Note: the PDK is modified. The flow below ran on ASAP7 with modified .lib files, in which the cells' delays, pin capacitances and power were randomly rescaled. The results are therefore not those of the original ASAP7. The other PDK files (.lef, .gds, wire RC) are unchanged.

===== src/rtl/clk_div_pkg.sv =====
// rtl/clk_div_pkg.sv - shared types and constants for the clock-divider controller
package clk_div_pkg;

  typedef enum logic [1:0] {
    STOP     = 2'd0,
    RUN      = 2'd1,
    STOPPING = 2'd2
  } state_e;

  localparam int MIN_DIV = 2;
  localparam int DIV_W   = 8;

  // Pending-ratio record; its width matches the default counter width.
  typedef struct packed {
    logic [DIV_W-1:0] div;
  } cfg_t;

endpackage


===== src/rtl/clk_div_core.sv =====
// rtl/clk_div_core.sv - period counter, ratio register and registered divided-clock outputs
module clk_div_core #(
  parameter int CNT_W       = 8,
  parameter int DEFAULT_DIV = 4
) (
  input  logic             clk,
  input  logic             rst,
  input  logic             run,
  input  logic             div_load,
  input  logic [CNT_W-1:0] div_val,
  output logic             wrap,
  output logic             divided_clk,
  output logic             tick
);

  logic [CNT_W-1:0] cnt_q, cnt_d;
  logic [CNT_W-1:0] div_q, div_d;
  logic             run_q, run_d;
  logic             dclk_q, dclk_d;
  logic             tick_q, tick_d;

  // div_q >= 2 always holds, so div_q-1 never underflows.
  assign wrap = run_q && (cnt_q == (div_q - CNT_W'(1)));

  always_comb begin
    run_d  = run;
    div_d  = div_load ? div_val : div_q;
    cnt_d  = '0;
    dclk_d = 1'b0;
    tick_d = 1'b0;
    if (run) begin
      if (run_q && !wrap) begin
        cnt_d = cnt_q + CNT_W'(1);
      end
      dclk_d = (cnt_d < (div_d >> 1));
      tick_d = (cnt_d == '0);
    end
  end

  always_ff @(posedge clk) begin
    if (rst) begin
      cnt_q  <= '0;
      div_q  <= CNT_W'(DEFAULT_DIV);
      run_q  <= 1'b0;
      dclk_q <= 1'b0;
      tick_q <= 1'b0;
    end else begin
      cnt_q  <= cnt_d;
      div_q  <= div_d;
      run_q  <= run_d;
      dclk_q <= dclk_d;
      tick_q <= tick_d;
    end
  end

  assign divided_clk = dclk_q;
  assign tick        = tick_q;

endmodule


===== src/rtl/clk_div_ctrl.sv =====
// rtl/clk_div_ctrl.sv - run/stop FSM and ratio handshake around the divider core
module clk_div_ctrl
  import clk_div_pkg::*;
#(
  parameter int CNT_W       = DIV_W,
  parameter int DEFAULT_DIV = 4
) (
  input  logic             clk,
  input  logic             rst,
  input  logic             en,
  input  logic             cfg_valid,
  input  logic [CNT_W-1:0] cfg_div,
  output logic             cfg_ready,
  output logic             cfg_err,
  output logic             divided_clk,
  output logic             tick,
  output logic             running
);

  state_e           state_q, state_d;
  logic             pend_q, pend_d;
  cfg_t             pend_cfg_q, pend_cfg_d;
  logic             cfg_err_q, cfg_err_d;
  logic             wrap;
  logic             xfer;
  logic             legal;
  logic             div_load;
  logic [CNT_W-1:0] div_val;

  assign cfg_ready = !pend_q;
  assign xfer      = cfg_valid && cfg_ready;
  assign legal     = (cfg_div >= CNT_W'(MIN_DIV));

  always_comb begin
    state_d    = state_q;
    pend_d     = pend_q;
    pend_cfg_d = pend_cfg_q;
    cfg_err_d  = xfer && !legal;
    div_load   = 1'b0;
    div_val    = CNT_W'(pend_cfg_q.div);

    unique case (state_q)
      STOP:     if (en) state_d = RUN;
      RUN:      if (!en) state_d = wrap ? STOP : STOPPING;
      STOPPING: begin
        if (en) begin
          state_d = RUN;
        end else if (wrap) begin
          state_d = STOP;
        end
      end
      default:  state_d = STOP;
    endcase

    // Ratios only change at a period boundary, or immediately while parked.
    if (state_q == STOP) begin
      if (xfer && legal) begin
        div_load = 1'b1;
        div_val  = cfg_div;
      end
    end else if (wrap) begin
      if (pend_q) begin
        div_load = 1'b1;
        pend_d   = 1'b0;
      end else if (xfer && legal) begin
        div_load = 1'b1;
        div_val  = cfg_div;
      end
    end else if (xfer && legal) begin
      pend_d         = 1'b1;
      pend_cfg_d.div = DIV_W'(cfg_div);
    end
  end

  always_ff @(posedge clk) begin
    if (rst) begin
      state_q    <= STOP;
      pend_q     <= 1'b0;
      pend_cfg_q <= '0;
      cfg_err_q  <= 1'b0;
    end else begin
      state_q    <= state_d;
      pend_q     <= pend_d;
      pend_cfg_q <= pend_cfg_d;
      cfg_err_q  <= cfg_err_d;
    end
  end

  clk_div_core #(
    .CNT_W      (CNT_W),
    .DEFAULT_DIV(DEFAULT_DIV)
  ) u_core (
    .clk        (clk),
    .rst        (rst),
    .run        (state_d != STOP),
    .div_load   (div_load),
    .div_val    (div_val),
    .wrap       (wrap),
    .divided_clk(divided_clk),
    .tick       (tick)
  );

  assign cfg_err = cfg_err_q;
  assign running = (state_q != STOP);

endmodule


===== config.mk =====
export PLATFORM = asap7
export DESIGN_NAME = clk_div_ctrl
export DESIGN_NICKNAME = d
export VERILOG_FILES = /design/src/rtl/clk_div_pkg.sv /design/src/rtl/clk_div_core.sv /design/src/rtl/clk_div_ctrl.sv
export SDC_FILE = /design/constraint.sdc
export NUM_CORES = 1
export LEC_CHECK = 0
export BC_NLDM_LIB_FILES = /design/modified/asap7sc7p5t_AO_RVT_FF_nldm_211120.lib /design/modified/asap7sc7p5t_INVBUF_RVT_FF_nldm_220122.lib /design/modified/asap7sc7p5t_OA_RVT_FF_nldm_211120.lib /design/modified/asap7sc7p5t_SIMPLE_RVT_FF_nldm_211120.lib /design/modified/asap7sc7p5t_SEQ_RVT_FF_nldm_220123.lib
export BUFFER_PORTS_ARGS = -buffer_cell BUFx2_ASAP7_75t_R
export CELL_PAD_IN_SITES_DETAIL_PLACEMENT = 1
export CELL_PAD_IN_SITES_GLOBAL_PLACEMENT = 1
export CORE_ASPECT_RATIO = 1.4
export CORE_MARGIN = 2
export CORE_UTILIZATION = 53
export CORNER = BC
export CTS_BUF_LIST = BUFx2_ASAP7_75t_R BUFx4_ASAP7_75t_R BUFx8_ASAP7_75t_R
export DETAILED_ROUTE_END_ITERATION = 16
export GPL_ROUTABILITY_DRIVEN = 0
export PLACE_DENSITY_LB_ADDON = 0.12
export SLEW_MARGIN = 40
export SYNTH_ARGS = -nofsm -noshare
export SYNTH_HDL_FRONTEND = slang
export SYNTH_SLANG_ARGS = --single-unit
export TNS_END_PERCENT = 20

===== constraint.sdc =====
# times in ps, capacitances in fF
create_clock -name clk -period 700 [get_ports clk]
set_clock_uncertainty 5 [all_clocks]
set_input_delay 175 -clock clk [delete_from_list [all_inputs] [get_ports clk]]
set_output_delay 175 -clock clk [all_outputs]
set_load 0.5 [all_outputs]

===== asap7_excerpts/config.mk =====
# Excerpt of asap7/config.mk
# A value set with ?= is a default, which the design's own settings replace.
export DONT_USE_CELLS          = *x1p*_ASAP7* *xp*_ASAP7*
export DONT_USE_CELLS          += SDF* ICG*
export IO_PLACER_H             ?= M4
export IO_PLACER_V             ?= M5
export PLACE_DENSITY ?= 0.60
export MIN_ROUTING_LAYER       ?= M2
export MIN_CLK_ROUTING_LAYER   ?= M4
export MAX_ROUTING_LAYER       ?= M7

===== asap7_excerpts/tech.lef =====
# Excerpt of asap7/lef/asap7_tech_1x_201209.lef
LAYER M2
  TYPE ROUTING ;
  DIRECTION HORIZONTAL ;
  WIDTH 0.018 ;
  PITCH 0.045 0.036 ;
END M2
LAYER M3
  TYPE ROUTING ;
  DIRECTION VERTICAL ;
  PITCH 0.036 ;
  WIDTH 0.018 ;
END M3
LAYER M4
  TYPE ROUTING ;
  DIRECTION HORIZONTAL ;
  PITCH 0.048 ;
  WIDTH 0.024 ;
END M4
LAYER M5
  TYPE ROUTING ;
  DIRECTION VERTICAL ;
  PITCH 0.048 ;
  WIDTH 0.024 ;
END M5
LAYER M6
  TYPE ROUTING ;
  DIRECTION HORIZONTAL ;
  PITCH 0.064 ;
  WIDTH 0.032 ;
END M6
LAYER M7
  TYPE ROUTING ;
  DIRECTION VERTICAL ;
  PITCH 0.064 ;
  WIDTH 0.032 ;
  TYPE ROUTING ;
  DIRECTION VERTICAL ;
END M7
# Excerpt of asap7/lef/asap7sc7p5t_28_R_1x_220121a.lef
SITE asap7sc7p5t
  CLASS CORE ;
  SIZE 0.054 BY 0.270 ;
END asap7sc7p5t

===== asap7_excerpts/setRC.tcl =====
# Excerpt of asap7/setRC.tcl
# kohm/um and fF/um, for estimates until the routed wires are extracted.
set_layer_rc -layer M2 -resistance 4.62311E-02 -capacitance 1.84542E-01
set_layer_rc -layer M3 -resistance 3.63251E-02 -capacitance 1.53955E-01
set_layer_rc -layer M4 -resistance 2.03083E-02 -capacitance 1.89434E-01
set_layer_rc -layer M5 -resistance 1.93005E-02 -capacitance 1.71593E-01
set_layer_rc -layer M6 -resistance 1.18619E-02 -capacitance 1.76146E-01
set_layer_rc -layer M7 -resistance 1.25311E-02 -capacitance 1.47030E-01
set_wire_rc -signal -resistance 3.23151E-02 -capacitance 1.73323E-01
set_wire_rc -clock -resistance 5.13971E-02 -capacitance 1.44549E-01

===== asap7_excerpts/modified/cells.lib =====
/* Modified .lib (not the original ASAP7 values) */
/* An excerpt, not the whole library; the values are the modified ones that the flow read. Cells:
   for some kinds of gate, the type with the most instances after synthesis of the first run. It
   also covers part of the worst setup path after synthesis of the first run. Some of that path's
   arcs have their delay table, with only the index points near the path's slews and loads. Of an
   arc's conditions, only those that set its delay on the path are kept. The other tables are
   samples, cut to their first index points. All files have the units and conditions of the first.
   Other cells, attributes and tables are omitted. */
/* /design/modified/asap7sc7p5t_AO_RVT_FF_nldm_211120.lib (modified) */
library (asap7sc7p5t_AO_RVT_FF_nldm_211120) {
  delay_model : table_lookup;
  capacitive_load_unit (1,ff);
  leakage_power_unit : "1pW";
  time_unit : "1ps";
  voltage_unit : "1V";
  nom_voltage : 0.77;
  lu_table_template (delay_template_7x7_x1) {
    variable_1 : input_net_transition;
    variable_2 : total_output_net_capacitance;
  }
  cell (AO21x1_ASAP7_75t_R) {
    area : 0.08748;
    leakage_power () {
      value : 80.3748;
    }
    pin (Y) {
      direction : output;
      function : "(A1 * A2) + (B)";
    }
    pin (A1) {
      direction : input;
      capacitance : 0.595208;
    }
    pin (A2) {
      direction : input;
      capacitance : 0.608806;
    }
    pin (B) {
      direction : input;
      capacitance : 0.609084;
    }
  }
  cell (AO221x1_ASAP7_75t_R) {
    area : 0.1458;
    pin (Y) {
      direction : output;
      function : "(A1 * A2) + (B1 * B2) + (C)";
      timing () {
        related_pin : "A1";
        timing_sense : positive_unate;
        timing_type : combinational;
        when : "(A2 * B1 * !B2 * !C)";
        cell_fall (delay_template_7x7_x1) {
          index_1 ("10, 20");
          index_2 ("1.44, 2.88");
          values ( \
            "21.0916, 24.8364", \
            "22.5621, 26.2953" \
          );
        }
      }
    }
    pin (A1) {
      direction : input;
      capacitance : 0.503422;
    }
    pin (A2) {
      direction : input;
      capacitance : 0.470604;
    }
    pin (B1) {
      direction : input;
      capacitance : 0.547618;
    }
    pin (B2) {
      direction : input;
      capacitance : 0.516083;
    }
    pin (C) {
      direction : input;
      capacitance : 0.513036;
    }
  }
}
/* /design/modified/asap7sc7p5t_INVBUF_RVT_FF_nldm_220122.lib (modified) */
library (asap7sc7p5t_INVBUF_RVT_FF_nldm_211120) {
  lu_table_template (delay_template_7x7_x1) {
    variable_1 : input_net_transition;
    variable_2 : total_output_net_capacitance;
  }
  cell (BUFx2_ASAP7_75t_R) {
    area : 0.0729;
    leakage_power () {
      value : 87.8484;
    }
    pin (Y) {
      direction : output;
      function : "A";
      timing () {
        related_pin : "A";
        timing_sense : positive_unate;
        timing_type : combinational;
        cell_rise (delay_template_7x7_x1) {
          index_1 ("5, 10");
          index_2 ("1.44, 2.88, 5.76");
          values ( \
            "10.2664, 12.1166, 15.3975", \
            "11.5, 13.3455, 16.6284" \
          );
        }
      }
    }
    pin (A) {
      direction : input;
      capacitance : 0.525108;
    }
  }
  cell (INVx1_ASAP7_75t_R) {
    area : 0.04374;
    leakage_power () {
      value : 23.4837;
    }
    pin (Y) {
      direction : output;
      function : "!A";
      timing () {
        related_pin : "A";
        timing_sense : negative_unate;
        timing_type : combinational;
        cell_rise (delay_template_7x7_x1) {
          index_1 ("5, 10");
          index_2 ("0.72, 1.44, 2.88");
          values ( \
            "5.35398, 7.38976, 11.3761", \
            "6.87759, 9.12331, 13.0917" \
          );
        }
      }
    }
    pin (A) {
      direction : input;
      capacitance : 0.676879;
    }
  }
}
/* /design/modified/asap7sc7p5t_OA_RVT_FF_nldm_211120.lib (modified) */
library (asap7sc7p5t_OA_RVT_FF_nldm_211120) {
  lu_table_template (delay_template_7x7_x1) {
    variable_1 : input_net_transition;
    variable_2 : total_output_net_capacitance;
  }
  power_lut_template (power_template_7x7_x1) {
    variable_1 : input_transition_time;
    variable_2 : total_output_net_capacitance;
  }
  cell (OA211x2_ASAP7_75t_R) {
    area : 0.11664;
    leakage_power () {
      value : 114.265;
    }
    pin (Y) {
      direction : output;
      function : "(A1 * B * C) + (A2 * B * C)";
      timing () {
        related_pin : "A1";
        timing_sense : positive_unate;
        timing_type : combinational;
        cell_fall (delay_template_7x7_x1) {
          index_1 ("5, 10, 20");
          index_2 ("1.44, 2.88");
          values ( \
            "20.1098, 22.6156", \
            "21.0438, 23.5617", \
            "22.9836, 25.4863" \
          );
        }
      }
      internal_power () {
        related_pin : "C";
        when : "(!A1 * A2 * B)";
        rise_power (power_template_7x7_x1) {
          index_1 ("5, 10, 20");
          index_2 ("1.44, 2.88, 5.76");
          values ( \
            "0.343457, 0.352435, 0.366255", \
            "0.340272, 0.348947, 0.362885", \
            "0.336318, 0.343647, 0.347921" \
          );
        }
      }
    }
    pin (A1) {
      direction : input;
      capacitance : 0.541166;
    }
    pin (A2) {
      direction : input;
      capacitance : 0.570419;
    }
    pin (B) {
      direction : input;
      capacitance : 0.437017;
    }
    pin (C) {
      direction : input;
      capacitance : 0.447261;
    }
  }
  cell (OA21x2_ASAP7_75t_R) {
    area : 0.10206;
    pin (Y) {
      direction : output;
      function : "(A1 * B) + (A2 * B)";
      timing () {
        related_pin : "A1";
        timing_sense : positive_unate;
        timing_type : combinational;
        cell_fall (delay_template_7x7_x1) {
          index_1 ("5, 10, 20");
          index_2 ("1.44, 2.88");
          values ( \
            "15.2899, 17.527", \
            "16.25, 18.4825", \
            "18.2292, 20.4548" \
          );
        }
      }
      timing () {
        related_pin : "A2";
        timing_sense : positive_unate;
        timing_type : combinational;
        cell_fall (delay_template_7x7_x1) {
          index_1 ("5, 10, 20");
          index_2 ("1.44, 2.88");
          values ( \
            "15.2017, 17.4382", \
            "16.4591, 18.6497", \
            "19.159, 21.3602" \
          );
        }
      }
    }
    pin (A1) {
      direction : input;
      capacitance : 0.618357;
    }
    pin (A2) {
      direction : input;
      capacitance : 0.64849;
    }
    pin (B) {
      direction : input;
      capacitance : 0.636321;
    }
  }
  cell (OA222x2_ASAP7_75t_R) {
    area : 0.17496;
    pin (Y) {
      direction : output;
      function : "(A1 * B1 * C1) + (A1 * B1 * C2) + (A1 * B2 * C1) + (A1 * B2 * C2) + (A2 * B1 * C1) + (A2 * B1 * C2) + (A2 * B2 * C1) + (A2 * B2 * C2)";
      timing () {
        related_pin : "A2";
        timing_sense : positive_unate;
        timing_type : combinational;
        when : "(!A1 * !B1 * B2 * !C1 * C2)";
        cell_fall (delay_template_7x7_x1) {
          index_1 ("10, 20");
          index_2 ("1.44, 2.88");
          values ( \
            "19.1395, 21.708", \
            "21.1866, 23.6951" \
          );
        }
      }
    }
    pin (A1) {
      direction : input;
      capacitance : 0.652848;
    }
    pin (A2) {
      direction : input;
      capacitance : 0.609361;
    }
    pin (B1) {
      direction : input;
      capacitance : 0.608128;
    }
    pin (B2) {
      direction : input;
      capacitance : 0.56258;
    }
    pin (C1) {
      direction : input;
      capacitance : 0.611638;
    }
    pin (C2) {
      direction : input;
      capacitance : 0.578249;
    }
  }
}
/* /design/modified/asap7sc7p5t_SIMPLE_RVT_FF_nldm_211120.lib (modified) */
library (asap7sc7p5t_SIMPLE_RVT_FF_nldm_250407) {
  lu_table_template (delay_template_7x7) {
    variable_1 : input_net_transition;
    variable_2 : total_output_net_capacitance;
  }
  power_lut_template (power_template_7x7) {
    variable_1 : input_transition_time;
    variable_2 : total_output_net_capacitance;
  }
  cell (AND2x2_ASAP7_75t_R) {
    area : 0.08748;
    cell_leakage_power : 111.495;
    leakage_power () {
      value : 111.495;
    }
    pin (Y) {
      direction : output;
      function : "(A * B)";
      timing () {
        related_pin : "A";
        timing_sense : positive_unate;
        timing_type : combinational;
        cell_rise (delay_template_7x7) {
          index_1 ("5, 10");
          index_2 ("1.44, 2.88, 5.76");
          values ( \
            "11.8744, 13.9077, 17.4151", \
            "12.667, 14.6983, 18.2011" \
          );
        }
      }
    }
    pin (A) {
      direction : input;
      capacitance : 0.616424;
    }
    pin (B) {
      direction : input;
      capacitance : 0.628942;
    }
  }
  cell (MAJx2_ASAP7_75t_R) {
    area : 0.13122;
    cell_leakage_power : 88.6966;
    leakage_power () {
      value : 88.6966;
    }
    pin (Y) {
      direction : output;
      function : "(A * B) + (A * C) + (B * C)";
      timing () {
        related_pin : "A";
        timing_sense : positive_unate;
        timing_type : combinational;
        cell_rise (delay_template_7x7) {
          index_1 ("5, 10");
          index_2 ("1.44, 2.88");
          values ( \
            "12.5593, 14.5024", \
            "13.6509, 15.591" \
          );
        }
      }
    }
    pin (A) {
      direction : input;
      capacitance : 0.7393;
    }
    pin (B) {
      direction : input;
      capacitance : 1.40078;
    }
    pin (C) {
      direction : input;
      capacitance : 1.20631;
    }
  }
  cell (NAND2x1_ASAP7_75t_R) {
    area : 0.08748;
    cell_leakage_power : 77.4042;
    leakage_power () {
      value : 77.4042;
    }
    pin (Y) {
      direction : output;
      function : "(!A) + (!B)";
      timing () {
        related_pin : "A";
        timing_sense : negative_unate;
        timing_type : combinational;
        cell_rise (delay_template_7x7) {
          index_1 ("5, 10");
          index_2 ("0.72, 1.44");
          values ( \
            "7.28964, 9.17177", \
            "8.83034, 10.7237" \
          );
        }
      }
      internal_power () {
        related_pin : "B";
        rise_power (power_template_7x7) {
          index_1 ("5, 10");
          index_2 ("0.72, 1.44");
          values ( \
            "0.253812, 0.277499", \
            "0.231492, 0.252042" \
          );
        }
      }
    }
    pin (A) {
      direction : input;
      capacitance : 0.895553;
    }
    pin (B) {
      direction : input;
      capacitance : 0.896856;
    }
  }
  cell (NOR2x1_ASAP7_75t_R) {
    area : 0.08748;
    cell_leakage_power : 55.5062;
    leakage_power () {
      value : 55.5062;
    }
    pin (Y) {
      direction : output;
      function : "(!A * !B)";
      timing () {
        related_pin : "A";
        timing_sense : negative_unate;
        timing_type : combinational;
        cell_rise (delay_template_7x7) {
          index_1 ("5, 10, 20");
          index_2 ("0.72, 1.44, 2.88");
          values ( \
            "7.75681, 9.91643, 14.1404", \
            "9.1501, 11.3786, 15.6237", \
            "10.9451, 13.6021, 18.3191" \
          );
        }
      }
    }
    pin (A) {
      direction : input;
      capacitance : 1.14391;
    }
    pin (B) {
      direction : input;
      capacitance : 1.1594;
    }
  }
  cell (OR2x2_ASAP7_75t_R) {
    area : 0.08748;
    pin (Y) {
      direction : output;
      function : "(A) + (B)";
      timing () {
        related_pin : "A";
        timing_sense : positive_unate;
        timing_type : combinational;
        cell_fall (delay_template_7x7) {
          index_1 ("5, 10, 20");
          index_2 ("1.44, 2.88, 5.76, 11.52");
          values ( \
            "18.947, 21.7481, 26.4169, 34.6431", \
            "20.299, 23.0978, 27.7727, 36.0058", \
            "22.8467, 25.6467, 30.3164, 38.5645" \
          );
        }
      }
    }
    pin (A) {
      direction : input;
      capacitance : 0.493742;
    }
    pin (B) {
      direction : input;
      capacitance : 0.491956;
    }
  }
  cell (OR3x1_ASAP7_75t_R) {
    area : 0.08748;
    cell_leakage_power : 84.4558;
    leakage_power () {
      value : 84.4558;
    }
    pin (Y) {
      direction : output;
      function : "(A) + (B) + (C)";
    }
    pin (A) {
      direction : input;
      capacitance : 0.562178;
    }
    pin (B) {
      direction : input;
      capacitance : 0.527341;
    }
    pin (C) {
      direction : input;
      capacitance : 0.55579;
    }
  }
  cell (OR4x1_ASAP7_75t_R) {
    area : 0.10206;
    pin (Y) {
      direction : output;
      function : "(A) + (B) + (C) + (D)";
      timing () {
        related_pin : "D";
        timing_sense : positive_unate;
        timing_type : combinational;
        cell_fall (delay_template_7x7) {
          index_1 ("5, 10");
          index_2 ("1.44, 2.88");
          values ( \
            "32.3248, 37.6908", \
            "33.2287, 38.589" \
          );
        }
      }
    }
    pin (A) {
      direction : input;
      capacitance : 0.56496;
    }
    pin (B) {
      direction : input;
      capacitance : 0.527735;
    }
    pin (C) {
      direction : input;
      capacitance : 0.526607;
    }
    pin (D) {
      direction : input;
      capacitance : 0.542181;
    }
  }
  cell (XOR2x2_ASAP7_75t_R) {
    area : 0.16038;
    cell_leakage_power : 129.33;
    leakage_power () {
      value : 129.33;
    }
    pin (Y) {
      direction : output;
      function : "(A * !B) + (!A * B)";
      timing () {
        related_pin : "A";
        timing_sense : non_unate;
        timing_type : combinational;
        cell_rise (delay_template_7x7) {
          index_1 ("5, 10, 20");
          index_2 ("1.44, 2.88, 5.76");
          values ( \
            "22.0626, 24.5318, 28.7351", \
            "23.4641, 25.9372, 30.1397", \
            "25.9014, 28.3766, 32.5817" \
          );
        }
      }
    }
    pin (A) {
      direction : input;
      capacitance : 1.13524;
    }
    pin (B) {
      direction : input;
      capacitance : 1.23318;
    }
  }
}
/* /design/modified/asap7sc7p5t_SEQ_RVT_FF_nldm_220123.lib (modified) */
library (asap7sc7p5t_SEQ_RVT_FF_nldm_220123) {
  lu_table_template (delay_template_7x7) {
    variable_1 : input_net_transition;
    variable_2 : total_output_net_capacitance;
  }
  power_lut_template (passive_power_template_7x1) {
    variable_1 : input_transition_time;
  }
  cell (DFFHQNx1_ASAP7_75t_R) {
    area : 0.2916;
    leakage_power () {
      value : 188.373;
    }
    pin (QN) {
      direction : output;
      function : "IQN";
      timing () {
        related_pin : "CLK";
        timing_sense : non_unate;
        timing_type : rising_edge;
        cell_rise (delay_template_7x7) {
          index_1 ("5, 10");
          index_2 ("0.72, 1.44");
          values ( \
            "24.3035, 26.7021", \
            "25.436, 27.8059" \
          );
        }
      }
    }
    pin (CLK) {
      direction : input;
      capacitance : 0.469809;
      internal_power () {
        when : "(!D * !QN)";
        fall_power (passive_power_template_7x1) {
          index_1 ("5, 10");
          values ( \
            "1.06571, 1.05711" \
          );
        }
      }
    }
    pin (D) {
      direction : input;
      capacitance : 0.559215;
    }
    ff (IQN,IQNN) {
      clocked_on : "CLK";
      next_state : "!D";
    }
  }
}

The following results are with the modified .lib, not the original.
# Cells and area after synthesis of the first run, for the excerpt's cell types
# cell_type count total_area_um2
set synth_cell_usage {}
lappend synth_cell_usage {DFFHQNx1 31 9.040}
lappend synth_cell_usage {INVx1 27 1.181}
lappend synth_cell_usage {NAND2x1 20 1.750}
lappend synth_cell_usage {AND2x2 14 1.225}
lappend synth_cell_usage {OA211x2 13 1.516}
lappend synth_cell_usage {AO21x1 10 0.875}
lappend synth_cell_usage {OA21x2 7 0.714}
lappend synth_cell_usage {NOR2x1 7 0.612}
lappend synth_cell_usage {BUFx2 7 0.510}
lappend synth_cell_usage {OR3x1 6 0.525}
lappend synth_cell_usage {XOR2x2 5 0.802}
lappend synth_cell_usage {AO221x1 4 0.583}
lappend synth_cell_usage {OR2x2 4 0.350}
lappend synth_cell_usage {OA222x2 3 0.525}
lappend synth_cell_usage {MAJx2 1 0.131}
lappend synth_cell_usage {OR4x1 1 0.102}
lappend synth_cell_usage {{types not in the excerpt (24)} 65 8.704}
lappend synth_cell_usage {total 225 29.145}

# Slew, load and delay along the worst setup path after synthesis of the first run
# No wires, ideal clock.
dict set report synth_launch {
  kind {input-to-reg}
  port_arrival_ps 175.0
}
# cell_type arc edge_in_out in_slew_ps load_cap_fF cell_delay_ps t_out_ps
set synth_path_arcs {}
lappend synth_path_arcs {OR4x1 D->Y fall->fall 0.0 1.69 32.3 207.3}
lappend synth_path_arcs {OA211x2 A1->Y fall->fall 17.0 2.30 23.9 231.2}
lappend synth_path_arcs {OR2x2 A->Y fall->fall 12.1 4.28 25.9 257.1}
lappend synth_path_arcs {OA222x2 A2->Y fall->fall 17.0 0.43 18.8 275.9}
lappend synth_path_arcs {OA211x2 B->Y fall->fall 6.6 2.59 25.5 301.5}
lappend synth_path_arcs {AO221x1 A1->Y fall->fall 12.8 1.60 21.9 323.4}
lappend synth_path_arcs {OA21x2 A1->Y fall->fall 11.5 0.65 15.3 338.7}
lappend synth_path_arcs {OA21x2 A2->Y fall->fall 5.6 0.54 13.9 352.7}
lappend synth_path_arcs {OA211x2 A1->Y fall->fall 5.3 0.56 18.6 371.3}
dict set report synth_path_end {
  arrival_time_ps 371.3
  t_required_ps 688.5
  setup_slack_ps 317.2
}

The following results are with the modified .lib, not the original.
==> results of run 1 <==
## cells by family after synthesis
group,count (synthesis),share of synthesized area
flip-flops,31,0.310
AND/OR/NAND/NOR,76,0.261
XOR/XNOR,11,0.0620
AO/OA/AOI/OAI,64,0.276
adder cells (fa/ha/maj),1,0.00450
buffers and inverters,42,0.0870
## worst max-delay path: stages
cell     delay (ps)
BUFx2            11
OR4x1            35
OA211x2          34
OR2x2            31
OA222x2          20
OA211x2          26
AO221x1          22
OA21x2           16
OA21x2           14
OA211x2          19
## layer usage
| metal | global-route usage | wire length, um | vias to the layer above |
|---|---|---|---|
| M5 | 0.0124 | 13 | 0 |
| M7 | 0 | 0 | - |
| M2 | 0.0968 | 199 | 1095 |
| M6 | 0 | 0 | 0 |
| M4 | 0.0236 | 46 | 16 |
| M1 | - | - | 803 |
| M3 | 0.142 | 348 | 84 |
## power by group through the flow
stage	combinational (uW)	sequential (uW)	clock [uW]
2_1_floorplan	43.5	111	0
5_1_grt	47.6	111	35.5
4_1_cts	45.7	111	33.5
3_3_place_gp	44.6	114	0
6_report	45.7	110	33.2
3_5_place_dp	45.6	114	0
## area by class of cell
cell class | count | area (um2) | area share
clock buffers | 7 | 0.510 | 0.0163
flip-flops and latches | 31 | 9.04 | 0.288
repair buffers | 16 | 1.17 | 0.0372
clock inverters | 1 | 0.0583 | 0.00186
inverters | 28 | 1.24 | 0.0395
well taps | 62 | 1.81 | 0.0576
multi-input cells | 152 | 17.6 | 0.560
## cell usage after synthesis (3+ instances only)
library cell	number	area, um2
AND2x2	14	1.22
AND3x1	9	0.787
AND4x1	4	0.408
AND5x1	3	0.350
AO21x1	10	0.875
AO221x1	4	0.583
AO22x1	3	0.394
AO31x2	3	0.700
AO32x1	5	0.583
AOI21x1	5	0.583
AOI22x1	5	0.729
BUFx2	7	0.510
BUFx3	4	0.350
BUFx6f	3	0.437
DFFHQNx1	31	9.04
INVx1	27	1.18
NAND2x1	20	1.75
NOR2x1	7	0.612
OA211x2	13	1.52
OA21x2	7	0.714
OA222x2	3	0.525
OAI21x1	4	0.467
OR2x2	4	0.350
OR3x1	6	0.525
XNOR2x2	3	0.481
XOR2x2	5	0.802
## registers in the layout, summed over array words and instances, names as in the netlist
name,count
cfg_err,1
pend_cfg_q,8
pend_q,1
state_q,2
u_core.cnt_q,8
u_core.div_q,8
u_core.divided_clk,1
u_core.run_q,1
u_core.tick,1
## path summary, 6_finish.rpt
kind / startpoint / end / cells past startpoint
hold reg to reg: pend_q / cfg_err / 1
setup reg to reg: u_core.div_q[3] / u_core.divided_clk / 10
setup / recovery: cfg_div[3] / u_core.divided_clk / 10
hold / removal: pend_q / cfg_err / 1
## stage by stage
step                worst slack (ps)  std cells
floorplan                        317        225
finish                           316        297
detailed placement               284        289
global route                     315        297
global placement                 289        289
CTS                              317        297
==> impl_metrics.csv, run 1 <==
group,metric,value,unit
status,status,"finished, final reports clean",
routing,wl,607,um
timing,holdWs,26.5,ps
cells_and_area,drive_above_1_share,0.366,
routing,drt_iter0_markers,34,
critical_path,arrival,405,ps
power_and_ir_drop,comb_power_share,0.241,
cells_and_area,fillCellCount,394,
flow_run,cap_violations,0,
clocking,path_clk_slew,17,ps
power_and_ir_drop,peakVddDrop,0.987,mV
clocking,cts_tree,"done",
power_and_ir_drop,switching_share,0.264,
cells_and_area,fin_nets,246,
synthesis,postSynthCellCount,225,
routing,viasPerCell,6.73,
power_and_ir_drop,clockPowerShare,0.175,
floorplanning,num_io_pins,17,
synthesis,ys_ff_latch,31,
cells_and_area,syn_to_final_growth,7.71,%
clocking,clock_path_buffers,2,
cells_and_area,finish.utilization,0.604,
critical_path,path_class,"in2reg",
timing,slew_viol_final,0,
critical_path,regToRegSetupSlack,421,ps
synthesis,synth.distinct_cells,40,
routing,routedWlPerCell,2.04,um
floorplanning,fp.coreArea,52.0,um2
clocking,ctsResizeCount,0,
routing,num_vias,1998,
floorplanning,die_area,131,um2
timing,setup_violations,0,
global_route,track_usage,0.0576,
power_and_ir_drop,p_total,189,uW
timing,min_period_over_period,0.548,
power_and_ir_drop,total_leakage_power,0.0206,uW
power_and_ir_drop,p_int,139,uW
synthesis,syn_nets,237,
clocking,htreeDepth,2,
global_route,grt_max_degree,16,
critical_path,crit_required,721,ps
timing,setup_tns,0,ps
timing,worst_pin_slew,82.1,ps
floorplanning,start_util,0.561,
critical_path,crit_path_end_kind,"flip-flop",
synthesis,synth.yosys.seq_area_share,0.310,
min_path,min_path_type,"reg2reg",
cells_and_area,final_common_cell,"DFFHQNx1",
clocking,numCtsBuffers,5,
power_and_ir_drop,p_switching,49.9,uW
clocking,cts_setup_buffers,0,
synthesis,async_reset_ff_frac,0,
cells_and_area,final_cell_mix,"DFFHQNx1 (31), INVx1 (27), BUFx2 (23)",
synthesis,yosysWarnings,1,
clocking,cts_num_sinks,31,
timing,finalCriticalPeriod,384,ps
clocking,ctsHoldBuffers,0,
synthesis,synth_flop_cell,"DFFHQNx1",
power_and_ir_drop,pwr-share-seq,0.583,
timing,finalHoldViolCount,0,
global_route,overflow,0,
global_route,grt_pass1_wl,988,um
timing,slew_headroom,0.744,
cells_and_area,stdcell_area,31.4,um2
placed_design,port_buffers,16,
timing,fmax,2.61,GHz
routing,ant_nets,0,
global_route,grt_pass1_vias,2032,
critical_path,path_max_fanout,12,
cells_and_area,n_antenna_cell,0,
power_and_ir_drop,powerDensity,6030,nW/um2
clocking,root_buffer,"BUFx2",
routing,drc,0,
clocking,clock_latency,29,ps
floorplanning,num_rows,31,
synthesis,syn_area,29.1,um2
floorplanning,die_w,10.3,um
critical_path,critPathLaunchType,"primary input",
timing,rsz0062_at_grt,"false",
placed_design,dp_hpwl,498,um
floorplanning,die-height,12.8,um
placed_design,post_dp_cell_area,30.8,um2
synthesis,syn_area_per_cell,0.130,um2
routing,firstDrtPassIters,4,
Power figures use the tool's default switching activity.
==> inputs of run 2 (changes only) <==
- ABC_AREA: default -> 1
- CORE_UTILIZATION: 53 -> 50
- clock period: 700 -> 400 ps (I/O delays scaled with it)
The following results are with the modified .lib, not the original.
==> run 2 against run 1 <==
Against the previous run: global-route usage decreased by 0.32 points; hold slack got worse by 4.7 ps; utilization decreased by 4.9 points; critical path depth increased by 5; final cell count increased by 35%; synthesized cell count increased by 40%; sequential cell count unchanged; critical path type unchanged; largest cell class unchanged; highest routed layer unchanged.
==> impl_metrics.csv, run 2 <==
group,metric,value,unit
synthesis,synth_flop_cell,"DFFHQNx1",
critical_path,path_class,"in2reg",
floorplanning,start_util,0.524,
routing,wl,685,um
routing,wl_m4,36,um
routing,drc,0,
cells_and_area,final_cell_mix,"INVx1 (48), NAND2x1 (38), AOI21x1 (32)",
clocking,clock_path_buffers,2,
cells_and_area,multi_input_area,24.7,um2
critical_path,crit_required,417,ps
floorplanning,fp.coreArea,72.8,um2
floorplanning,num_rows,37,
cells_and_area,regArea,9.04,um2
timing,finalHoldViolCount,0,
timing,setup_tns,0,ps
status,status,"finished, final reports clean",
cells_and_area,fin_nets,337,
synthesis,synth.largest_area_cell,"DFFHQNx1",
timing,slew_viol_final,0,
synthesis,syn_area_per_cell,0.121,um2
timing,fmax,3.23,GHz
clocking,clock_latency,29,ps
timing,finalCriticalPeriod,310,ps
clocking,numCtsBuffers,5,
routing,firstDrtPassIters,2,
cells_and_area,n_antenna_cell,0,
timing,rsz0062_at_grt,"false",
cells_and_area,syn_to_final_growth,5.85,%
synthesis,synth_top_area_share,0.237,
cells_and_area,drive_above_1_share,0.282,
floorplanning,die-height,14.3,um
placed_design,port_buffers,16,
power_and_ir_drop,clockPowerShare,0.154,
critical_path,critPathLaunchType,"primary input",
global_route,grt_max_degree,30,
routing,viasPerCell,6.18,
floorplanning,num_io_pins,17,
power_and_ir_drop,p_switching,117,uW
routing,ant_nets,0,
clocking,ctsResizeCount,0,
power_and_ir_drop,p_int,254,uW
clocking,htreeDepth,2,
placed_design,place_ws,59.1,ps
placed_design,dp_hpwl,576,um
clocking,ctsHoldBuffers,0,
synthesis,yosysMostFrequentCell,"INVx1",
timing,worst_pin_slew,68.4,ps
floorplanning,die_area,163,um2
clocking,path_clk_slew,16,ps
routing,drt_iter0_markers,45,
power_and_ir_drop,comb_power_share,0.318,
power_and_ir_drop,peakVddDrop,1.94,mV
power_and_ir_drop,total_leakage_power,0.0263,uW
routing,dr_wl_m3,387,um
global_route,grt_pass1_wl,1150,um
clocking,cts_tree,"done",
clocking,root_buffer,"BUFx2",
cells_and_area,finish.utilization,0.555,
synthesis,yosysWarnings,1,
power_and_ir_drop,switching_share,0.316,
min_path,min_path_type,"reg2reg",
synthesis,syn_nets,327,
routing,highest_layer,"M5",
floorplanning,die_w,11.4,um
power_and_ir_drop,powerDensity,9200,nW/um2
clocking,cts_setup_buffers,0,
synthesis,async_reset_ff_frac,0,
synthesis,synth.yosys.seq_area_share,0.237,
synthesis,postSynthCellCount,315,
flow_run,cap_violations,0,
critical_path,path_max_fanout,19,
global_route,grt_pass1_vias,2461,
critical_path,crit_path_end_kind,"flip-flop",
cells_and_area,final_cells,400,
timing,min_period_over_period,0.774,
synthesis,syn_area,38.2,um2
routing,wl_m2,244,um
clocking,cts_num_sinks,31,
synthesis,yosys-top-cells-count,"INVx1 (48), NAND2x1 (38), AOI21x1 (32)",
timing,setup_ws,90.3,ps
cells_and_area,final_common_cell,"INVx1",
global_route,overflow,0,
power_and_ir_drop,p_total,372,uW
placed_design,dp.cells,392,
routing,num_vias,2472,
routing,routedWlPerCell,1.71,um
cells_and_area,fillCellCount,558,
synthesis,synth_area_leaders,"DFFHQNx1 (24%), AOI21x1 (9.8%), OAI21x1 (8.9%)",
cells_and_area,reg_top3,"pend_cfg_q: 8 flops, u_core.cnt_q: 8 flops, u_core.div_q: 8 flops",
timing,setup_violations,0,
global_route,track_usage,0.0544,
synthesis,synth.distinct_cells,35,
timing,slew_headroom,0.786,
power_and_ir_drop,pwr-share-seq,0.529,
critical_path,arrival,327,ps
synthesis,ys_ff_latch,31,
==> run 2: cell types whose count changed after synthesis, moves of 10 or more <==
cell,change
AOI21x1,+27
OAI21x1,+25
NAND2x1,+18
OA211x2,-11
NAND3x1,+10
AND3x1,+11
INVx1,+21
==> run 2: worst paths after layout <==
kind              slack (ps)  depth (start not counted)       startpoint            endpoint
hold reg to reg           22                          1    pend_cfg_q[3]       pend_cfg_q[3]
setup / recovery          90                         15       cfg_div[6]  u_core.divided_clk
hold / removal            22                          1    pend_cfg_q[3]       pend_cfg_q[3]
setup reg to reg         133                         15  u_core.div_q[1]  u_core.divided_clk
==> run 2: stage by stage <==
stage	cell area (um2)	hold WS, ps
floorplan	38.2	20.5
global placement	39.8	21.3
detailed placement	39.8	21.5
CTS	40.4	21.9
global route	40.4	23.0
finish	40.4	21.9
==> run 2: area by class of cell <==
cell class / count / share of cell area
clock inverter: 1 / 0.00144
timing repair buffer: 18 / 0.0332
inverter: 56 / 0.0653
multi-input combinational: 213 / 0.610
clock buffer: 7 / 0.0126
tap: 74 / 0.0534
sequential: 31 / 0.224
==> run 2: logic make-up after synthesis <==
kind of cell | Yosys count | share of synthesized area
XOR/XNOR | 13 | 0.0550
AND/OR/NAND/NOR | 114 | 0.327
buffers and inverters | 71 | 0.117
AO/OA/AOI/OAI | 86 | 0.264
flip-flops | 31 | 0.237
==> run 2: worst max-delay path, cell delays in order <==
cell and delay, ps:
BUFx2 9, INVx1 9, AND3x1 19, NAND2x1 10, NAND3x2 29, INVx4 16
NOR2x2 22, INVx4 25, NAND2x2 23, NAND2x1 11, NAND2x1 9, AOI21x1 8
NAND2x1 10, NOR2x1 12, AOI21x1 7
==> run 2: power groups by stage <==
stage / clock network, uW / logic (uW) / registers, uW
after CTS: 58.4 / 119 / 196
after detailed placement: 0 / 119 / 202
final: 57.1 / 118 / 196
after global placement: 0 / 118 / 202
after global routing: 61.9 / 124 / 197
after floorplan: 0 / 118 / 196
==> run 2: metal layers <==
layer,global-route usage,vias up
M7,0,-
M2,0.101,1381
M5,0.0171,0
M1,-,1029
M3,0.122,48
M4,0.0202,14
M6,0,0
==> inputs of run 3 (changes only) <==
- ABC_AREA: 1 -> 0
- CORE_UTILIZATION: 50 -> 49
- clock period: 400 -> 290 ps (I/O delays scaled with it)
The following results are with the modified .lib, not the original.
==> run 3 against run 2 <==
Against the previous run: sequential share of layout area increased by 5.2 points; die area decreased by 15%; hold slack improved by 6.9 ps; count of clock-buffer cells in the layout decreased by 1; routed wire length decreased by 9.3%; utilization increased by 1.8 points; largest cell class unchanged; total power increased by 28%; sequential power increased by 36%; non-clock buffer count increased by 11; highest routed layer unchanged.
==> impl_metrics.csv, run 3 (synthesis results as in run 1) <==
group,metric,value,unit
global_route,grt_pass1_wl,994,um
timing,worst_pin_slew,47.4,ps
power_and_ir_drop,total_leakage_power,0.0218,uW
clocking,clock_latency,29,ps
clocking,path_clk_slew,17,ps
critical_path,crit_required,309,ps
critical_path,path_max_fanout,6,
critical_path,r2r_start,"u_core.div_q[3]",
placed_design,port_buffers,16,
routing,wl_m2,204,um
floorplanning,num_rows,33,
critical_path,r2r_cells,10,
placed_design,dp_hpwl,518,um
floorplanning,die-height,13.1,um
clocking,cts_num_sinks,31,
clocking,ctsHoldBuffers,0,
clocking,ctsResizeCount,0,
timing,finalHoldViolCount,0,
min_path,hold-path-endpoint,"cfg_err",
routing,drc,0,
routing,wl_m4,39,um
floorplanning,fp.coreArea,57.3,um2
routing,ant_nets,0,
timing,setup_violations,0,
clocking,clock_path_buffers,2,
critical_path,regToRegSetupSlack,24,ps
cells_and_area,drive_above_1_share,0.399,
routing,num_vias,2122,
min_path,whs_path_depth,1,
power_and_ir_drop,clockPowerShare,0.191,
cells_and_area,final_cell_mix,"DFFHQNx1 (31), INVx1 (27), BUFx2 (21)",
routing,wl,621,um
cells_and_area,fin_nets,259,
routing,routedWlPerCell,1.98,um
timing,setup_ws,24.0,ps
power_and_ir_drop,switching_share,0.265,
power_and_ir_drop,peakVddDrop,3.04,mV
cells_and_area,n_antenna_cell,0,
min_path,min-delay-start,"pend_q",
floorplanning,start_util,0.509,
critical_path,slowest_stage,"DFFHQNx1",
floorplanning,num_io_pins,17,
cells_and_area,reg_top3,"pend_cfg_q: 8 flops, u_core.cnt_q: 8 flops, u_core.div_q: 8 flops",
status,status,"finished, final reports clean",
global_route,track_usage,0.0559,
timing,setup_tns,0,ps
routing,dr_wl_m3,356,um
floorplanning,die_area,138,um2
clocking,root_buffer,"BUFx2",
placed_design,place_ws,1.13,ps
critical_path,critical_path.top_delay_family,"compound AO/OA/AOI/OAI gates",
cells_and_area,finish.utilization,0.573,
clocking,cts_setup_buffers,0,
power_and_ir_drop,p_switching,126,uW
global_route,overflow,0,
floorplanning,die_w,10.5,um
critical_path,cp.buffers_inverters,0,
timing,finalCriticalPeriod,266,ps
power_and_ir_drop,pwr-share-seq,0.560,
timing,min_period_over_period,0.917,
critical_path,path_class,"reg2reg",
critical_path,cp_cell_sequence,"AND5x2 > AND5x1 > AOI21x1 > NAND2x1 > AO21x1 > NAND2x2 > AO22x1 > AOI22x1 > OA21x2 > OA211x2",
timing,fmax,3.76,GHz
routing,viasPerCell,6.76,
clocking,numCtsBuffers,5,
critical_path,crit_path_end_kind,"flip-flop",
critical_path,critPathLaunchType,"flip-flop",
critical_path,cp.depth,10,
power_and_ir_drop,p_int,350,uW
cells_and_area,fillCellCount,419,
global_route,grt_pass1_vias,2097,
clocking,htreeDepth,2,
routing,firstDrtPassIters,6,
cells_and_area,syn_to_final_growth,12.6,%
critical_path,critPathMaxStageDelay,45,ps
timing,slew_viol_final,0,
critical_path,arrival,285,ps
cells_and_area,final_common_cell,"DFFHQNx1",
flow_run,cap_violations,0,
timing,rsz0062_at_grt,"false",
min_path,min_path_type,"reg2reg",
critical_path,reg2reg_to,"u_core.divided_clk",
routing,drt_iter0_markers,44,
global_route,grt_max_degree,16,
power_and_ir_drop,powerDensity,14500,nW/um2
power_and_ir_drop,comb_power_share,0.249,
clocking,cts_tree,"done",
timing,slew_headroom,0.852,
==> run 3: cell count changes in the layout (fill, tap and decap cells not counted), sizes merged, moves of 4 or more <==
cell    change
INV        -27
NAND3      -13
AOI22       +5
AOI211      -6
OR2         +4
OA211      +11
AOI21      -27
AO32        +5
AND2        -5
AND3       -14
BUF        +10
OAI21      -25
NAND2      -21
OR3         +7
==> run 3: worst max path at each step <==
stage	startpoint	end
CTS	u_core.div_q[3]	u_core.divided_clk
floorplan	cfg_div[1]	u_core.divided_clk
global placement	cfg_div[1]	u_core.divided_clk
finish	u_core.div_q[3]	u_core.divided_clk
global route	u_core.div_q[3]	u_core.divided_clk
detailed placement	cfg_div[1]	u_core.divided_clk
==> run 3: per-stage QoR <==
step | power, uW | instance area, um2 | instances | hold WS (ps)
after floorplan | 374 | 29.1 | 225 | 24.3
after global placement | 391 | 32.1 | 306 | 28.2
after detailed placement | 393 | 32.1 | 306 | 29.0
after CTS | 477 | 32.8 | 314 | 29.2
after global routing | 487 | 32.8 | 314 | 29.9
final | 476 | 32.8 | 314 | 28.7
==> run 3: routing by layer <==
layer / vias to the layer above / part of all wire / global-route usage
M5: 0 / 0.032 / 0.0174
M6: 0 / 0 / 0
M2: 1184 / 0.33 / 0.0931
M4: 23 / 0.063 / 0.0225
M3: 85 / 0.57 / 0.134
M1: 830 / - / -
M7: - / 0 / 0
==> run 3: power groups by stage <==
stage	clock network [uW]	logic (uW)	registers [uW]
after floorplan	0	105	269
after global routing	96.3	123	267
final	91.0	119	267
after CTS	91.9	119	267
after detailed placement	0	118	275
after global placement	0	116	275
==> run 3: final cells by class <==
class                   instances  area [um2]  share of cell area
multi-input cells             152        17.6               0.536
flip-flops and latches         31        9.04               0.276
repair buffers                 29        2.36              0.0720
well taps                      66        1.92              0.0587
inverters                      28        1.24              0.0378
clock buffers                   6       0.539              0.0164
clock inverters                 2       0.131             0.00400
==> run 3: worst register-to-register path, stage delays in order, from the launching register on <==
cell      delay [ps]
DFFHQNx1          45
AND5x2            35
AND5x1            27
AOI21x1           13
NAND2x1           22
AO21x1            27
NAND2x2           13
AO22x1            27
AOI22x1           16
OA21x2            16
OA211x2           16
